File: config.mk
export PLATFORM = ihp-sg13g2
export DESIGN_NAME = if_axi_bridge_flat
export DESIGN_NICKNAME = d
export VERILOG_FILES = /design/src/rtl/if_axi_bridge_if.sv /design/src/rtl/if_axi_bridge.sv /design/src/flat_wrapper.sv
export SDC_FILE = /design/constraint.sdc
export NUM_CORES = 1
export LEC_CHECK = 0
export ABC_CLOCK_PERIOD_IN_PS = 4850
export BUFFER_PORTS_ARGS = -buffer_cell sg13g2_buf_1
export CORE_UTILIZATION = 40
export DETAILED_ROUTE_END_ITERATION = 12
export GPL_TIMING_DRIVEN = 0
export PLACE_DENSITY = 0.73
export SYNTH_ARGS = -nofsm -noshare
export SYNTH_HDL_FRONTEND = slang
export SYNTH_SLANG_ARGS = --single-unit
File: constraint.sdc
create_clock -name clk -period 4.85 [get_ports clk]
set_input_delay 0.485 -clock clk [delete_from_list [all_inputs] [get_ports clk]]
set_output_delay 0.485 -clock clk [all_outputs]
set_load 0.03 [all_outputs]
File: src/rtl/if_axi_bridge_if.sv
// Bundle of the fetch-side request/response and AXI4 AR/R signals for if_axi_bridge.
// The master modport is the bridge's view; the slave modport is the fetch stage plus AXI slave.
interface if_axi_bridge_if #(
  parameter int unsigned ADDR_W = 64,
  parameter int unsigned DATA_W = 64,
  parameter int unsigned ID_W   = 4
);
  logic              if_valid;
  logic [ADDR_W-1:0] if_addr;
  logic [1:0]        if_size;
  logic              if_ready;
  logic [1:0]        if_resp;
  logic [DATA_W-1:0] if_data_read;

  logic              axi_ar_valid;
  logic              axi_ar_ready;
  logic [ADDR_W-1:0] axi_ar_addr;
  logic [ID_W-1:0]   axi_ar_id;
  logic [7:0]        axi_ar_len;
  logic [2:0]        axi_ar_size;
  logic [1:0]        axi_ar_burst;

  logic              axi_r_valid;
  logic              axi_r_ready;
  logic [DATA_W-1:0] axi_r_data;
  logic [1:0]        axi_r_resp;
  logic              axi_r_last;
  logic [ID_W-1:0]   axi_r_id;

  modport master (
    input  if_valid, if_addr, if_size,
    output if_ready, if_resp, if_data_read,
    output axi_ar_valid, axi_ar_addr, axi_ar_id, axi_ar_len, axi_ar_size, axi_ar_burst,
    input  axi_ar_ready,
    input  axi_r_valid, axi_r_data, axi_r_resp, axi_r_last, axi_r_id,
    output axi_r_ready
  );

  modport slave (
    output if_valid, if_addr, if_size,
    input  if_ready, if_resp, if_data_read,
    input  axi_ar_valid, axi_ar_addr, axi_ar_id, axi_ar_len, axi_ar_size, axi_ar_burst,
    output axi_ar_ready,
    output axi_r_valid, axi_r_data, axi_r_resp, axi_r_last, axi_r_id,
    input  axi_r_ready
  );
endinterface

File: src/rtl/if_axi_bridge.sv
// Instruction fetch to AXI4 read bridge: one single-beat read per fetch request,
// right-justified data returned with a one-cycle if_ready pulse and held afterwards.
module if_axi_bridge #(
  parameter int unsigned ADDR_W = 64,
  parameter int unsigned DATA_W = 64,
  parameter int unsigned ID_W   = 4,
  parameter int unsigned AXI_ID = 0
) (
  input logic             clk,
  input logic             rst,
  if_axi_bridge_if.master bus
);
  localparam int unsigned BYTES       = DATA_W / 8;
  localparam int unsigned OFF_W       = $clog2(BYTES);
  localparam logic [1:0]  RESP_SLVERR = 2'b10;

  typedef enum logic [2:0] {
    S_IDLE = 3'd0,
    S_AR   = 3'd1,
    S_R    = 3'd2,
    S_DONE = 3'd3,
    S_ERR  = 3'd4
  } state_t;

  state_t            state_q, state_d;
  logic [ADDR_W-1:0] req_addr_q;
  logic [1:0]        req_size_q;
  logic              holdoff_q;

  logic              ar_valid_q, ar_valid_d;
  logic [ADDR_W-1:0] ar_addr_q, ar_addr_d;
  logic              r_ready_q, r_ready_d;
  logic              if_ready_q, if_ready_d;
  logic [1:0]        if_resp_q, if_resp_d;
  logic [DATA_W-1:0] if_data_q, if_data_d;

  logic              take_c;
  logic              misaligned_c;
  logic              r_hit_c;
  logic              addr_match_c;
  logic [31:0]       size_bytes_c;
  logic [31:0]       offset_c;
  logic [DATA_W-1:0] data_mask_c;
  logic [DATA_W-1:0] rdata_c;
  logic              unused_r_last;

  // Single-beat reads never need r_last.
  assign unused_r_last = bus.axi_r_last;

  // A request is only accepted in IDLE, and not in the cycle straight after a completion.
  assign take_c       = (state_q == S_IDLE) && bus.if_valid && !holdoff_q;
  assign r_hit_c      = (state_q == S_R) && bus.axi_r_valid && (bus.axi_r_id == ID_W'(AXI_ID));
  assign addr_match_c = bus.if_valid && (bus.if_addr == req_addr_q);

  // Natural alignment and beat-boundary check on the incoming request.
  always_comb begin : align_check
    size_bytes_c = 32'd1 << bus.if_size;
    offset_c     = 32'(bus.if_addr[OFF_W-1:0]);
    misaligned_c = ((offset_c & (size_bytes_c - 32'd1)) != 32'd0) ||
                   ((offset_c + size_bytes_c) > BYTES);
  end

  // Shift the addressed bytes down to bit 0 and zero everything above the access size.
  always_comb begin : extract
    case (req_size_q)
      2'd0:    data_mask_c = DATA_W'(8'hFF);
      2'd1:    data_mask_c = DATA_W'(16'hFFFF);
      2'd2:    data_mask_c = DATA_W'(32'hFFFF_FFFF);
      default: data_mask_c = '1;
    endcase
    rdata_c = (bus.axi_r_data >> {req_addr_q[OFF_W-1:0], 3'b000}) & data_mask_c;
  end

  always_ff @(posedge clk or posedge rst) begin : state_reg
    if (rst) state_q <= S_IDLE;
    else     state_q <= state_d;
  end

  always_comb begin : next_state
    state_d = state_q;
    case (state_q)
      S_IDLE:  if (take_c) state_d = misaligned_c ? S_ERR : S_AR;
      S_AR:    if (bus.axi_ar_ready) state_d = S_R;
      S_R:     if (r_hit_c) state_d = S_DONE;
      S_DONE:  state_d = S_IDLE;
      S_ERR:   state_d = S_IDLE;
      default: state_d = S_IDLE;
    endcase
  end

  // Next values of the registered outputs; completion is decided on the R beat itself
  // so that if_ready appears in the DONE cycle.
  always_comb begin : output_logic
    ar_valid_d = (state_d == S_AR);
    r_ready_d  = (state_d == S_R);
    ar_addr_d  = ar_addr_q;
    if_ready_d = 1'b0;
    if_resp_d  = if_resp_q;
    if_data_d  = if_data_q;
    if (take_c && !misaligned_c) begin
      ar_addr_d = {bus.if_addr[ADDR_W-1:OFF_W], {OFF_W{1'b0}}};
    end
    if (take_c && misaligned_c) begin
      if_ready_d = 1'b1;
      if_resp_d  = RESP_SLVERR;
    end
    if (r_hit_c && addr_match_c) begin
      if_ready_d = 1'b1;
      if_resp_d  = bus.axi_r_resp;
      if_data_d  = rdata_c;
    end
  end

  always_ff @(posedge clk or posedge rst) begin : out_reg
    if (rst) begin
      ar_valid_q <= 1'b0;
      ar_addr_q  <= '0;
      r_ready_q  <= 1'b0;
      if_ready_q <= 1'b0;
      if_resp_q  <= 2'b00;
      if_data_q  <= '0;
    end else begin
      ar_valid_q <= ar_valid_d;
      ar_addr_q  <= ar_addr_d;
      r_ready_q  <= r_ready_d;
      if_ready_q <= if_ready_d;
      if_resp_q  <= if_resp_d;
      if_data_q  <= if_data_d;
    end
  end

  // Latched request plus the one-cycle post-completion holdoff.
  always_ff @(posedge clk or posedge rst) begin : req_reg
    if (rst) begin
      req_addr_q <= '0;
      req_size_q <= 2'b00;
      holdoff_q  <= 1'b0;
    end else begin
      holdoff_q <= (state_q == S_DONE) || (state_q == S_ERR);
      if (take_c) begin
        req_addr_q <= bus.if_addr;
        req_size_q <= bus.if_size;
      end
    end
  end

  assign bus.axi_ar_valid = ar_valid_q;
  assign bus.axi_ar_addr  = ar_addr_q;
  assign bus.axi_ar_id    = ID_W'(AXI_ID);
  assign bus.axi_ar_len   = 8'd0;
  assign bus.axi_ar_size  = 3'b011;
  assign bus.axi_ar_burst = 2'b01;
  assign bus.axi_r_ready  = r_ready_q;
  assign bus.if_ready     = if_ready_q;
  assign bus.if_resp      = if_resp_q;
  assign bus.if_data_read = if_data_q;

endmodule
File: src/flat_wrapper.sv
// flat-port wrapper written by rule: the top's interface ports become plain ports
module if_axi_bridge_flat 
#(
  parameter int unsigned ADDR_W = 64,
  parameter int unsigned DATA_W = 64,
  parameter int unsigned ID_W   = 4,
  parameter int unsigned AXI_ID = 0
)
  (clk, rst, bus_if_valid, bus_if_addr, bus_if_size, bus_if_ready, bus_if_resp, bus_if_data_read, bus_axi_ar_valid, bus_axi_ar_addr, bus_axi_ar_id, bus_axi_ar_len, bus_axi_ar_size, bus_axi_ar_burst, bus_axi_ar_ready, bus_axi_r_valid, bus_axi_r_data, bus_axi_r_resp, bus_axi_r_last, bus_axi_r_id, bus_axi_r_ready);
  if_axi_bridge_if #(.ADDR_W(ADDR_W), .DATA_W(DATA_W), .ID_W(ID_W)) bus_i ();
  input logic clk;
  input logic rst;
  input wire logic [$bits(bus_i.if_valid)-1:0] bus_if_valid;
  input wire logic [$bits(bus_i.if_addr)-1:0] bus_if_addr;
  input wire logic [$bits(bus_i.if_size)-1:0] bus_if_size;
  output wire logic [$bits(bus_i.if_ready)-1:0] bus_if_ready;
  output wire logic [$bits(bus_i.if_resp)-1:0] bus_if_resp;
  output wire logic [$bits(bus_i.if_data_read)-1:0] bus_if_data_read;
  output wire logic [$bits(bus_i.axi_ar_valid)-1:0] bus_axi_ar_valid;
  output wire logic [$bits(bus_i.axi_ar_addr)-1:0] bus_axi_ar_addr;
  output wire logic [$bits(bus_i.axi_ar_id)-1:0] bus_axi_ar_id;
  output wire logic [$bits(bus_i.axi_ar_len)-1:0] bus_axi_ar_len;
  output wire logic [$bits(bus_i.axi_ar_size)-1:0] bus_axi_ar_size;
  output wire logic [$bits(bus_i.axi_ar_burst)-1:0] bus_axi_ar_burst;
  input wire logic [$bits(bus_i.axi_ar_ready)-1:0] bus_axi_ar_ready;
  input wire logic [$bits(bus_i.axi_r_valid)-1:0] bus_axi_r_valid;
  input wire logic [$bits(bus_i.axi_r_data)-1:0] bus_axi_r_data;
  input wire logic [$bits(bus_i.axi_r_resp)-1:0] bus_axi_r_resp;
  input wire logic [$bits(bus_i.axi_r_last)-1:0] bus_axi_r_last;
  input wire logic [$bits(bus_i.axi_r_id)-1:0] bus_axi_r_id;
  output wire logic [$bits(bus_i.axi_r_ready)-1:0] bus_axi_r_ready;
  assign bus_i.if_valid = bus_if_valid;
  assign bus_i.if_addr = bus_if_addr;
  assign bus_i.if_size = bus_if_size;
  assign bus_if_ready = bus_i.if_ready;
  assign bus_if_resp = bus_i.if_resp;
  assign bus_if_data_read = bus_i.if_data_read;
  assign bus_axi_ar_valid = bus_i.axi_ar_valid;
  assign bus_axi_ar_addr = bus_i.axi_ar_addr;
  assign bus_axi_ar_id = bus_i.axi_ar_id;
  assign bus_axi_ar_len = bus_i.axi_ar_len;
  assign bus_axi_ar_size = bus_i.axi_ar_size;
  assign bus_axi_ar_burst = bus_i.axi_ar_burst;
  assign bus_i.axi_ar_ready = bus_axi_ar_ready;
  assign bus_i.axi_r_valid = bus_axi_r_valid;
  assign bus_i.axi_r_data = bus_axi_r_data;
  assign bus_i.axi_r_resp = bus_axi_r_resp;
  assign bus_i.axi_r_last = bus_axi_r_last;
  assign bus_i.axi_r_id = bus_axi_r_id;
  assign bus_axi_r_ready = bus_i.axi_r_ready;
  if_axi_bridge #(.ADDR_W(ADDR_W), .DATA_W(DATA_W), .ID_W(ID_W), .AXI_ID(AXI_ID)) u_core (.clk(clk), .rst(rst), .bus(bus_i));
endmodule
==> results.rst, run 1 <==
.. list-table::
   :header-rows: 1

   * - Metric
     - Value
   * - Vertical die dimension
     - roughly 250 µm
   * - Resize count post-CTS
     - 0
   * - Overall power consumption
     - around 7000 µW
   * - Pins Over Slew Limit
     - 0
   * - Unrepaired setup endpoints after global routing
     - no
   * - Static Leakage
     - 1.59 µW
   * - Maximum clock rate
     - a little over 0.4 GHz
   * - DRC viols
     - 0
   * - HP Class
     - register to register
   * - Number of antenna repair diodes
     - 0
   * - Wl on Metal2
     - between 20 and 25 mm
   * - Predominant post-synthesis flop cell
     - dfrbpq_1
   * - Via count of the routed design
     - between 7,000 and 8,000
   * - Worst-margin pin slew
     - between 0.5 and 0.6 ns
   * - Max-Cap Viols
     - 0
   * - Critical Path Start Type
     - input pin
   * - CTS hold repair buffers
     - 0
   * - TritonCTS clock tree
     - done
   * - Detailed-routing iteration count for the pre-antenna-repair pass
     - 5
   * - Overall die area
     - 62,500 µm²
   * - Maximum single-stage delay on the critical path
     - 0.28 ns
   * - Most area-consuming cells after synthesis
     - dfrbpq_1, mux2_1, buf_1, nor2b_1, mux4_1
   * - Worst vdd rail ir drop
     - approximately 2.7 mV
   * - Number of antenna violations at the first check in global routing
     - 0
   * - Number of nets at the end of the flow
     - around 1,400
   * - Avg Inst Size Synth
     - about 22 µm²
   * - Cell total after placement
     - roughly 1,200
   * - Wire length on Metal4
     - roughly 1.9 mm
   * - Ratio of final minimum period to clock period
     - 0.500
   * - Proportion of netlist area held by the largest area contributor
     - 0.530
   * - Type of the worst setup path
     - input pin to register
   * - Fraction of layout instances using a drive strength above 1
     - 0.0605
   * - Placement Cell Area
     - 21,100 µm²
   * - Gate Count Post-Synth
     - approximately 840
   * - Critical-path maximum fanout
     - 8
   * - Synthesis Warnings
     - 1
   * - Floorplan Core Area
     - around 45,000 µm²
   * - # Taps
     - 0
   * - Combined area of all synthesized cells
     - roughly 18,000 µm²
   * - Total number of clock tree sinks
     - 200
   * - Biggest area consumer among synthesized cells
     - dfrbpq_1
   * - Failing checks
     - fanout limit
   * - Critical Path, Cell by Cell
     - buf_1 > nor4_2 > nand4_1 > nor4_2 > nand4_1 > nor4_2 > buf_8 > buf_16 > buf_1 > buf_16 > buf_1 > mux2_1
   * - CTS H-tree depth
     - 5
   * - Clock transition at the registers of the reported paths
     - roughly 0.03 ns
   * - Clock buffers created by TritonCTS
     - ~50
   * - Worst setup EP type
     - register
   * - Library cell with the highest instance count after synthesis
     - mux2_1
   * - Overall global routing resource usage
     - 0.0996
   * - Count of input and output buffers
     - between 200 and 300
   * - Postcts setup bufs
     - 0
   * - Crit-path slowest cell
     - nand4_1
   * - Remaining antenna violation count after routing
     - 0
   * - Pin count of the biggest net entering global routing
     - 17
   * - Final weighted congestion in routability-driven placement
     - about 0.57
   * - Vias per cell
     - between 6 and 7
   * - Wire length of the first global-routing pass
     - 68.5 mm
   * - Hold Slack
     - 0.300 ns
   * - Clk Latency, worst-skew pair
     - between 0.3 and 0.4 ns
   * - Half-perimeter wire length of the detailed placement result
     - approximately 39 mm
   * - Power density cells
     - between 300 and 400 nW/µm²
   * - Final Hold Viols
     - 0
   * - Remaining global-route overflow
     - 0
   * - Normalized max-slew margin
     - 0.780
   * - Fraction of the yosys area taken by sequential cells
     - 0.530
   * - Maximum root-to-sink buffer count
     - 3
   * - Pins over their fanout limit
     - 1
   * - Detail Route Metal3 WL
     - 23.1 mm
   * - Register bit total from synthesis
     - 200
   * - Sum of routed wire length over all layers
     - around 48 mm
   * - Shortest period the worst path allows
     - approximately 2.4 ns
   * - Initial DRC count
     - between 400 and 500
   * - Initial core utilization
     - 0.407
   * - Clock tree root buffer cell
     - buf_8
   * - Die outline width
     - about 250 µm
   * - Via count of the first global-routing pass
     - around 8,500
   * - Number of cell rows
     - 56
   * - Worst clock skew
     - ~0.018 ns
   * - Critical path arrival
     - between 2 and 3 ns
   * - Run status
     - complete, but fails checks
   * - Synth top cells by count
     - mux2_1, dfrbpq_1, buf_1
   * - Final Non-Filler Cells
     - around 1,300
   * - Post-Layout Inst Area
     - approximately 23,000 µm²
   * - Count of distinct cell types in the synthesized netlist
     - 34
   * - Worst Path Required
     - between 5 and 6 ns
   * - Per-cell routed wire length
     - about 38 µm
   * - Final setup fails
     - 0
   * - Top Ports
     - roughly 300
   * - Synth-to-Final Area Change
     - 22.7%
==> sequential cells by signal (all words and copies together) (netlist names) <==
name	count
u_core.bus.if_data_read	64
u_core.bus.axi_ar_valid	1
u_core.bus.if_resp	2
u_core.bus.if_ready	1
u_core.holdoff_q	1
u_core.req_size_q	2
u_core.state_q	3
u_core.bus.axi_ar_addr	61
u_core.bus.axi_r_ready	1
u_core.req_addr_q	64
==> cells by family (layout without fill, tap and decap cells) <==
family	after synthesis	in the layout	synth area share
AND/OR/NAND/NOR	207	207	0.103
XOR/XNOR	41	41	0.0322
multiplexers	262	262	0.266
AO/OA/AOI/OAI	44	44	0.0247
flip-flops	200	200	0.530
other	2	20	0.000785
buffers and inverters	80	483	0.0431
==> critical path, delay by kind of cell <==
family,cells,cell delay [ns]
buffers and inverters,6,0.94
AND/OR/NAND/NOR,5,1.05
multiplexers,1,0.21
==> cell type report <==
class                   count  area (µm²)
clock buffers              49        1500
plain buffers              69         737
flip-flops and latches    200        9800
clock inverters             8        43.5
repair buffers            346        2510
multi-input cells         554        7880
fillers                  2455       22700
tie cells                  20         145
inverters                  11        59.9
==> placed cells by master (no fill, tap or decap), drive strengths merged, types with 14 or more instances in the layout <==
master    n
nor2b    38
xnor2    20
nor4     14
and2     16
tielo    17
nor2     33
xor2     21
nand4    15
a22oi    27
nand2    14
buf     464
o21ai    14
nand3    19
mux2    254
nand2b   33
inv      19
dfrbpq  200
==> report_power, final <==
group / internal (µW) / switching, µW
registers: 2990 / 205
logic: 1050 / 1170
clock network: 985 / 526
==> routing by layer <==
metal | vias to the layer above | part of all wire | track usage
Metal4 | 8 | 0.039 | 0.00313
Metal1 | 3933 | - | -
Metal2 | 3726 | 0.48 | 0.231
Metal5 | - | 0.0017 | 0
Metal3 | 273 | 0.48 | 0.170
==> through the flow <==
stage	setup WS (ns)	utilization	TNS [ns]
3_3_place_gp	-0.603	0.453	-101.27
5_1_grt	2.20	0.499	0
6_report	2.43	0.499	0
4_1_cts	2.35	0.499	0
2_1_floorplan	0.767	-	0
3_5_place_dp	2.05	0.465	0
==> final timing paths <==
check / from / endpoint / slack [ns] / cells after the start
max: bus_axi_r_id[2] / u_core.bus.if_data_read[9]$_DFFE_PP0P_ / 2.43 / 12
min: u_core.req_addr_q[34]$_DFFE_PP0P_ / u_core.req_addr_q[34]$_DFFE_PP0P_ / 0.30 / 2
max reg2reg: u_core.req_addr_q[2]$_DFFE_PP0P_ / u_core.bus.if_data_read[9]$_DFFE_PP0P_ / 2.43 / 12
min reg2reg: u_core.req_addr_q[34]$_DFFE_PP0P_ / u_core.req_addr_q[34]$_DFFE_PP0P_ / 0.30 / 2
max in group asynchronous: rst / u_core.bus.if_data_read[39]$_DFFE_PP0P_ / 3.55 / 6
min in group asynchronous: rst / u_core.req_addr_q[56]$_DFFE_PP0P_ / 0.68 / 4
Note: power is estimated with default switching activity, not from simulation.
==> run 2, diff against run 1 <==
--- a/config.mk
+++ b/config.mk
@@ -5,12 +5,13 @@
 export SDC_FILE = /design/constraint.sdc
 export NUM_CORES = 1
 export LEC_CHECK = 0
-export ABC_CLOCK_PERIOD_IN_PS = 4850
+export ABC_AREA = 1
+export ABC_CLOCK_PERIOD_IN_PS = 2000
 export BUFFER_PORTS_ARGS = -buffer_cell sg13g2_buf_1
 export CORE_UTILIZATION = 40
 export DETAILED_ROUTE_END_ITERATION = 12
 export GPL_TIMING_DRIVEN = 0
-export PLACE_DENSITY = 0.73
+export PLACE_DENSITY = 0.75
 export SYNTH_ARGS = -nofsm -noshare
 export SYNTH_HDL_FRONTEND = slang
 export SYNTH_SLANG_ARGS = --single-unit
==> constraint.sdc (replaced) <==
create_clock -name clk -period 2 [get_ports clk]
set_input_delay 0.2 -clock clk [delete_from_list [all_inputs] [get_ports clk]]
set_output_delay 0.2 -clock clk [all_outputs]
set_load 0.03 [all_outputs]
==> run 2 against run 1 <==
Effect of this change:
- the flow still finishes with violations (fanout limit)
- largest power group unchanged
- total power grew 140%
- critical path depth grew 4
- area after synthesis grew 5.1%
- highest routed layer unchanged
- worst hold slack lost 0.27 ns
- largest cell class unchanged
- first-iteration DRC count grew 85%
- wire length grew 19%
- synthesized cell count grew 60%
- clock power grew 140%
- via count grew 39%
- register-to-register slack lost 2.2 ns
- critical path type unchanged
- setup slack lost 2.2 ns
- global-route usage grew 1.3 points
==> results.rst, run 2 <==
.. list-table::
   :header-rows: 1

   * - Metric
     - Value
   * - Overall global routing resource usage
     - 0.112 (+0.0128)
   * - Setup Slack @ Placement
     - 0.0170 ns (-2.03 ns)
   * - Predominant post-synthesis flop cell
     - dfrbpq_1
   * - Setup crit start
     - bus_if_addr[5]
   * - Wl on Metal2
     - 26.1 mm (+14%)
   * - Vertical die dimension
     - 255 µm (+2.2%)
   * - Wire length on Metal4
     - 4.38 mm (+130%)
   * - Cell total after placement
     - 1,738 (+45%)
   * - Initial core utilization
     - 0.410 (+0.00325)
   * - Clock tree root buffer cell
     - buf_8
   * - Register bit total from synthesis
     - 200 (unchanged)
   * - Final Non-Filler Cells
     - 1,798 (+43%)
   * - End point of the critical path
     - u_core.bus.if_data_read[9]$_DFFE_PP0P_
   * - Final setup fails
     - 0 (unchanged)
   * - Shortest period the worst path allows
     - 1.82 ns
   * - Combined area of all synthesized cells
     - 19,400 µm² (+5.1%)
   * - Biggest area consumer among synthesized cells
     - dfrbpq_1
   * - Worst-case register-to-register setup slack
     - 0.22 ns (-2.21 ns)
   * - Pin count of the biggest net entering global routing
     - 17 (unchanged)
   * - Sum of routed wire length over all layers
     - 57.0 mm (+19%)
   * - Worst vdd rail ir drop
     - 17.4 mV (+550%)
   * - Critical Path Start Type
     - input pin
   * - Remaining global-route overflow
     - 0 (unchanged)
   * - Maximum root-to-sink buffer count
     - 3 (unchanged)
   * - Most common cell after layout, fill and taps aside
     - buf_1
   * - Unrepaired setup endpoints after global routing
     - no
   * - Most area-consuming cells after synthesis
     - dfrbpq_1, nand2_1, o21ai_1, nor2_1, a21oi_1
   * - Run status
     - complete, but fails checks
   * - Final weighted congestion in routability-driven placement
     - 0.586 (+3.2%)
   * - Failing checks
     - fanout limit
   * - Worst flop-to-flop path startpoint
     - u_core.req_addr_q[23]$_DFFE_PP0P_
   * - Normalized max-slew margin
     - 0.877 (+0.0969)
   * - Detail Route Metal3 WL
     - 26.2 mm (+14%)
   * - Floorplan Core Area
     - 47,400 µm² (+4.3%)
   * - Ratio of final minimum period to clock period
     - 0.910
   * - Clk Latency, worst-skew pair
     - 0.38 ns (about the same)
   * - Count of input and output buffers
     - 270 (unchanged)
   * - Capturing point of the worst reg2reg path
     - u_core.bus.if_data_read[9]$_DFFE_PP0P_
   * - Cells on Worst Hold Path
     - 3 (+1)
   * - Top Ports
     - 292 (unchanged)
   * - Avg Inst Size Synth
     - 14.5 µm² (-34%)
   * - Fill cell instance count of the final layout
     - 2,764 (+13%)
   * - Overall power consumption
     - 16,700 µW (+140%)
   * - Half-perimeter wire length of the detailed placement result
     - 47.3 mm (+20%)
   * - Leading cell types in the layout, fill and taps excluded
     - buf_1, nand2_1, o21ai_1
   * - Pins over their fanout limit
     - 1 (unchanged)
   * - Count of distinct cell types in the synthesized netlist
     - 31 (-8.8%)
   * - Worst clock skew
     - 0.0135 ns (-0.00435 ns)
   * - Critical-path maximum fanout
     - 8 (unchanged)
   * - Synth-to-Final Area Change
     - 23.1%
   * - Gate Count Post-Synth
     - 1,338 (+60%)
   * - Post-Layout Inst Area
     - 23,900 µm² (+5.5%)
   * - Overall die area
     - 65,200 µm² (+4.4%)
   * - TritonCTS clock tree
     - done
   * - Number of cells traversed by the worst register-to-register path
     - 14 (+2)
   * - Clock transition at the registers of the reported paths
     - 0.03 ns (about the same)
   * - Worst setup EP type
     - register
   * - Number of antenna violations at the first check in global routing
     - 0 (unchanged)
   * - HP Class
     - input pin to register
   * - CTS H-tree depth
     - 5 (unchanged)
   * - Max-Cap Viols
     - 0 (unchanged)
   * - Final Hold Viols
     - 0 (unchanged)
   * - Initial DRC count
     - 829 (+85%)
   * - Wire length of the first global-routing pass
     - 82.8 mm (+21%)
   * - Type of the worst setup path
     - input pin to register
   * - Setup_tns
     - 0 ns (unchanged)
   * - DRC viols
     - 0 (unchanged)
   * - Clock buffers created by TritonCTS
     - 49 (unchanged)
   * - Per-cell routed wire length
     - 31.7 µm (-17%)
   * - Number of antenna repair diodes
     - 0 (unchanged)
   * - Remaining antenna violation count after routing
     - 0 (unchanged)
   * - Synthesis Warnings
     - 1 (unchanged)
   * - Final worst slack
     - 0.179 ns (-2.25 ns)
   * - Fraction of layout instances using a drive strength above 1
     - 0.0717 (+0.0113)
   * - Number of cell rows
     - 57 (+1.8%)
   * - Maximum clock rate
     - roughly 0.55 GHz
   * - Pins Over Slew Limit
     - 0 (unchanged)
   * - Static Leakage
     - 1.60 µW (+0.59%)
   * - Die outline width
     - 255 µm (+2.2%)
   * - Number of nets at the end of the flow
     - 1,934 (+39%)
   * - Worst Path Required
     - 2.24 ns (-2.86 ns)
   * - Fraction of the yosys area taken by sequential cells
     - 0.504 (-0.0259)
   * - Placement Cell Area
     - 22,300 µm² (+5.7%)
   * - Highest routed layer
     - Metal5
   * - Proportion of netlist area held by the largest area contributor
     - 0.504 (-0.0259)
   * - Library cell with the highest instance count after synthesis
     - nand2_1
   * - Detailed-routing iteration count for the pre-antenna-repair pass
     - 5 (unchanged)
   * - Worst-margin pin slew
     - 0.309 ns (-0.243 ns)
   * - Via count of the first global-routing pass
     - 11,071 (+30%)
   * - Vias per cell
     - 6.14 (-2.8%)
   * - Synth top cells by count
     - nand2_1, o21ai_1, dfrbpq_1
   * - Total number of clock tree sinks
     - 200 (unchanged)
   * - Critical path arrival
     - 2.06 ns (-0.61 ns)
   * - Via count of the routed design
     - 11,037 (+39%)
   * - Power density cells
     - 696 nW/µm² (+130%)
   * - # Taps
     - 0 (unchanged)
## run 2: per-stage QoR
step	util	hold WS [ns]
after detailed placement	0.472	0.280
after floorplan	-	0.268
after CTS	0.505	0.000288
after global placement	0.455	0.274
final	0.505	0.0260
after global routing	0.505	0.00789
## run 2: cell type report
type                       count  area (µm²)  share of cell area
clock inverter                 8        43.5             0.00182
multi-input combinational    924        7930               0.331
tie                           20         145             0.00607
timing repair buffer         385        2810               0.118
buffer                       102        1030              0.0431
inverter                     110         670              0.0280
sequential                   200        9800               0.409
clock buffer                  49        1500              0.0629
## run 2: logic make-up (layout without fill, tap and decap cells)
kind of cell / count (synthesis) / after routing / synth area share
simple gates: 575 / 575 / 0.231
other cells: 2 / 20 / 0.000747
compound gates: 317 / 317 / 0.150
buf+inv: 212 / 654 / 0.0873
flops: 200 / 200 / 0.504
mux: 15 / 15 / 0.0140
xor+xnor: 17 / 17 / 0.0127
## run 2: how the worst min path moves through the flow
stage	start	to	slack [ns]
after floorplan	u_core.req_addr_q[18]$_DFFE_PP0P_	u_core.req_addr_q[18]$_DFFE_PP0P_	0.27
after global placement	u_core.bus.if_data_read[40]$_DFFE_PP0P_	u_core.bus.if_data_read[40]$_DFFE_PP0P_	0.27
after detailed placement	u_core.bus.axi_ar_addr[45]$_DFFE_PP0P_	u_core.bus.axi_ar_addr[45]$_DFFE_PP0P_	0.28
after CTS	bus_if_addr[43]	u_core.bus.axi_ar_addr[43]$_DFFE_PP0P_	0.0003
after global routing	bus_if_addr[48]	u_core.bus.axi_ar_addr[48]$_DFFE_PP0P_	0.008
final	bus_axi_ar_ready	u_core.state_q[1]$_DFF_PP0_	0.03
## run 2: report_power, final
part / internal (µW) / switching, µW
Combinational: 1740 / 3620
Clock: 2390 / 1300
Sequential: 7120 / 487
## run 2: layer usage
metal   GRT usage  up-vias
Metal5          0        -
Metal4     0.0116       29
Metal3      0.186      597
Metal2      0.260     5082
Metal1          -     5329
## run 2: timing repair
action / 4_1_cts / 5_1_grt
hold endpoints to repair: 3 / 0
hold buffers: 2 / 0
setup endpoints to repair: 0 / 33
setup buffers: 0 / 0
resized for setup: 0 / 1
## run 2: critical path: stages
cell and delay (ns):
dlygate4sd3_1 0.36, buf_1 0.08, inv_2 0.05, nand2_1 0.04
nand2_1 0.06, nor2_1 0.08, nand2_1 0.07, nor2_1 0.08
nand2_1 0.11, nor2_2 0.08, nand3_1 0.13, buf_4 0.13
buf_2 0.18, buf_8 0.12, buf_1 0.15, o21ai_1 0.13
==> run 3, diff against run 2 <==
--- a/config.mk
+++ b/config.mk
@@ -6,12 +6,12 @@
 export NUM_CORES = 1
 export LEC_CHECK = 0
 export ABC_AREA = 1
-export ABC_CLOCK_PERIOD_IN_PS = 2000
+export ABC_CLOCK_PERIOD_IN_PS = 2029
 export BUFFER_PORTS_ARGS = -buffer_cell sg13g2_buf_1
 export CORE_UTILIZATION = 40
 export DETAILED_ROUTE_END_ITERATION = 12
 export GPL_TIMING_DRIVEN = 0
-export PLACE_DENSITY = 0.75
+export PLACE_DENSITY = 0.72
 export SYNTH_ARGS = -nofsm -noshare
 export SYNTH_HDL_FRONTEND = slang
 export SYNTH_SLANG_ARGS = --single-unit
==> constraint.sdc (replaced) <==
create_clock -name clk -period 2.03 [get_ports clk]
set_input_delay 0.203 -clock clk [delete_from_list [all_inputs] [get_ports clk]]
set_output_delay 0.203 -clock clk [all_outputs]
set_load 0.03 [all_outputs]
==> run 3 against run 2 <==
Effect of this change:
- the run still ends with fanout limit unresolved
- sequential power is 2% lower
- core utilization is 0.081 points lower
- global-route usage is 0.14 points higher
- final cell count is 0.22% lower
- total power is 1.5% lower
- cell area is 0.16% lower
- highest routed layer unchanged
- die area stayed put
- non-clock buffer count is 4 lower
- critical path type is now register to register
- clock-buffer cell count stayed put
- worst hold slack hardly changed
- wire length is 0.48% higher
==> results.rst, run 3 (same netlist as run 2, synthesis figures left out) <==
.. list-table::
   :header-rows: 1

   * - Metric
     - Value
   * - Remaining global-route overflow
     - 0 (unchanged)
   * - Initial core utilization
     - 0.410 (unchanged)
   * - Maximum root-to-sink buffer count
     - 3 (unchanged)
   * - Total number of clock tree sinks
     - 200 (unchanged)
   * - Setup Slack @ Placement
     - 0.0849 ns (+0.0679 ns)
   * - Remaining antenna violation count after routing
     - 0 (unchanged)
   * - Per-cell routed wire length
     - 31.9 µm (+0.71%)
   * - Final setup fails
     - 0 (unchanged)
   * - Critical-path maximum fanout
     - 8 (unchanged)
   * - Worst-margin pin slew
     - 0.268 ns (-0.0404 ns)
   * - Count of input and output buffers
     - 270 (unchanged)
   * - Wl on Metal2
     - 26.3 mm (+0.45%)
   * - Final Hold Viols
     - 0 (unchanged)
   * - Wire length on Metal4
     - 4.49 mm (+2.4%)
   * - Power density cells
     - 687 nW/µm² (-1.3%)
   * - Critical path arrival
     - 2.00 ns (-0.06 ns)
   * - Top Ports
     - 292 (unchanged)
   * - HP Class
     - input pin to register
   * - Worst clock skew
     - 0.00802 ns (-0.00543 ns)
   * - Run status
     - complete, but fails checks
   * - Postcts setup bufs
     - 0 (unchanged)
   * - TritonCTS clock tree
     - done
   * - Fraction of layout instances using a drive strength above 1
     - 0.0719 (+0.000160)
   * - Number of antenna repair diodes
     - 0 (unchanged)
   * - Most common cell after layout, fill and taps aside
     - buf_1
   * - Clk Latency, worst-skew pair
     - 0.37 ns (about the same)
   * - DRC viols
     - 0 (unchanged)
   * - CTS H-tree depth
     - 5 (unchanged)
   * - Clock tree root buffer cell
     - buf_8
   * - Clock transition at the registers of the reported paths
     - 0.03 ns (about the same)
   * - Vias per cell
     - 6.06 (-1.3%)
   * - Number of nets at the end of the flow
     - 1,930 (-0.21%)
   * - Crit-path most repeated cell
     - nand3_1
   * - Maximum single-stage delay on the critical path
     - 0.20 ns (-0.16 ns)
   * - Die outline width
     - 255 µm (unchanged)
   * - Pins over their fanout limit
     - 1 (unchanged)
   * - Vertical die dimension
     - 255 µm (unchanged)
   * - Half-perimeter wire length of the detailed placement result
     - 47.4 mm (+0.32%)
   * - Worst setup EP type
     - register
   * - Via count of the first global-routing pass
     - 10,959 (-1.0%)
   * - Unrepaired setup endpoints after global routing
     - no
   * - Ratio of final minimum period to clock period
     - 0.871
   * - Critical Path, Cell by Cell
     - inv_2 > nor3_2 > nand3_1 > nor3_1 > nor2b_2 > nand3_1 > buf_4 > buf_2 > buf_8 > buf_1 > o21ai_1
   * - Via count of the routed design
     - 10,866 (-1.5%)
   * - Max-Cap Viols
     - 0 (unchanged)
   * - Type of the worst setup path
     - register to register
   * - Crit-path slowest cell
     - dfrbpq_1
   * - Number of cell rows
     - 57 (unchanged)
   * - Setup_tns
     - 0 ns (unchanged)
   * - Leading cell types in the layout, fill and taps excluded
     - buf_1, nand2_1, o21ai_1
   * - Failing checks
     - fanout limit
   * - Worst Path Required
     - 2.26 ns (+0.02 ns)
   * - Number of antenna violations at the first check in global routing
     - 0 (unchanged)
   * - Initial DRC count
     - 832 (+0.36%)
   * - Sum of routed wire length over all layers
     - 57.3 mm (+0.48%)
   * - Pins Over Slew Limit
     - 0 (unchanged)
   * - Detail Route Metal3 WL
     - 26.3 mm (+0.18%)
   * - Floorplan Core Area
     - 47,400 µm² (unchanged)
   * - Wire length of the first global-routing pass
     - 83.2 mm (+0.43%)
   * - Overall die area
     - 65,200 µm² (unchanged)
   * - Normalized max-slew margin
     - 0.893 (+0.0161)
   * - Pin count of the biggest net entering global routing
     - 17 (unchanged)
   * - Overall global routing resource usage
     - 0.114 (+0.00142)
   * - Final weighted congestion in routability-driven placement
     - 0.570 (-2.7%)
   * - Final worst slack
     - 0.262 ns (+0.0828 ns)
   * - Static Leakage
     - 1.59 µW (-0.54%)
   * - Synth-to-Final Area Change
     - 22.9%
   * - Worst vdd rail ir drop
     - 45.5 mV (+160%)
   * - Critical Path Start Type
     - register
   * - Clock buffers created by TritonCTS
     - 49 (unchanged)
   * - Maximum clock rate
     - 0.566 GHz
   * - Detailed-routing iteration count for the pre-antenna-repair pass
     - 5 (unchanged)
   * - # Taps
     - 0 (unchanged)
   * - Shortest period the worst path allows
     - ~1.8 ns
-- run 3: cell count changes in the layout (fill, tap and decap cells not counted), sizes merged --
| cell | delta |
|---|---|
| buf | -3 |
| dlygate4sd3 | -1 |
-- run 3: per-stage QoR --
step / util / std cells / total power [µW] / cell area, µm² / hold WS, ns
4_1_cts: 0.504 / 1794 / 16300 / 23900 / 0.00131
6_report: 0.504 / 1794 / 16400 / 23900 / 0.0259
3_3_place_gp: 0.455 / 1626 / 12300 / 21500 / 0.275
3_5_place_dp: 0.471 / 1736 / 12700 / 22300 / 0.280
5_1_grt: 0.504 / 1794 / 17100 / 23900 / 0.00942
2_1_floorplan: - / 1356 / 10700 / 19600 / 0.268
-- run 3: where the power goes --
| group | total [µW] | internal, µW | switching (µW) |
|---|---|---|---|
| clock | 3610 | 2350 | 1260 |
| combinational | 5300 | 1710 | 3590 |
| sequential | 7490 | 7020 | 476 |
-- run 3: final timing paths --
check,startpoint,end,slack (ns),depth (start not counted)
worst max-delay path,u_core.state_q[1]$_DFF_PP0_,u_core.bus.if_data_read[63]$_DFFE_PP0P_,0.26,11
worst min-delay path,bus_axi_ar_ready,u_core.state_q[1]$_DFF_PP0_,0.03,3
worst max register to register,u_core.state_q[1]$_DFF_PP0_,u_core.bus.if_data_read[63]$_DFFE_PP0P_,0.26,11
worst min register to register,u_core.bus.axi_ar_addr[58]$_DFFE_PP0P_,u_core.bus.axi_ar_addr[58]$_DFFE_PP0P_,0.28,2
max in group asynchronous,rst,u_core.bus.if_data_read[37]$_DFFE_PP0P_,0.97,6
min in group asynchronous,rst,u_core.req_addr_q[5]$_DFFE_PP0P_,0.42,4
-- run 3: worst max-delay path: cells and delay by family, from the launching register on --
kind	cells	cell delay, ns
buffers and inverters	5	0.61
AO/OA/AOI/OAI	1	0.12
flip-flops	1	0.20
AND/OR/NAND/NOR	5	0.69
-- run 3: cell type report --
cell class,instances,area (µm²)
Timing Repair Buffer,381,2780
Fill cell,2802,23500
Buffer,102,1030
Multi-Input combinational cell,924,7930
Inverter,110,670
Sequential cell,200,9800
Clock buffer,49,1500
Tie cell,20,145
Clock inverter,8,43.5
-- run 3: per-layer routing --
metal,up-vias,share of wire,GRT usage
Metal1,5326,-,-
Metal2,4955,0.46,0.264
Metal3,550,0.46,0.185
Metal4,35,0.078,0.0148
Metal5,-,0.0043,0.000744
-- run 3: repair_timing --
item / in CTS / in global routing
resized for setup: 0 / 1
setup endpoints to repair: 0 / 23
hold endpoints to repair: 1 / 0
hold buffers: 1 / 0
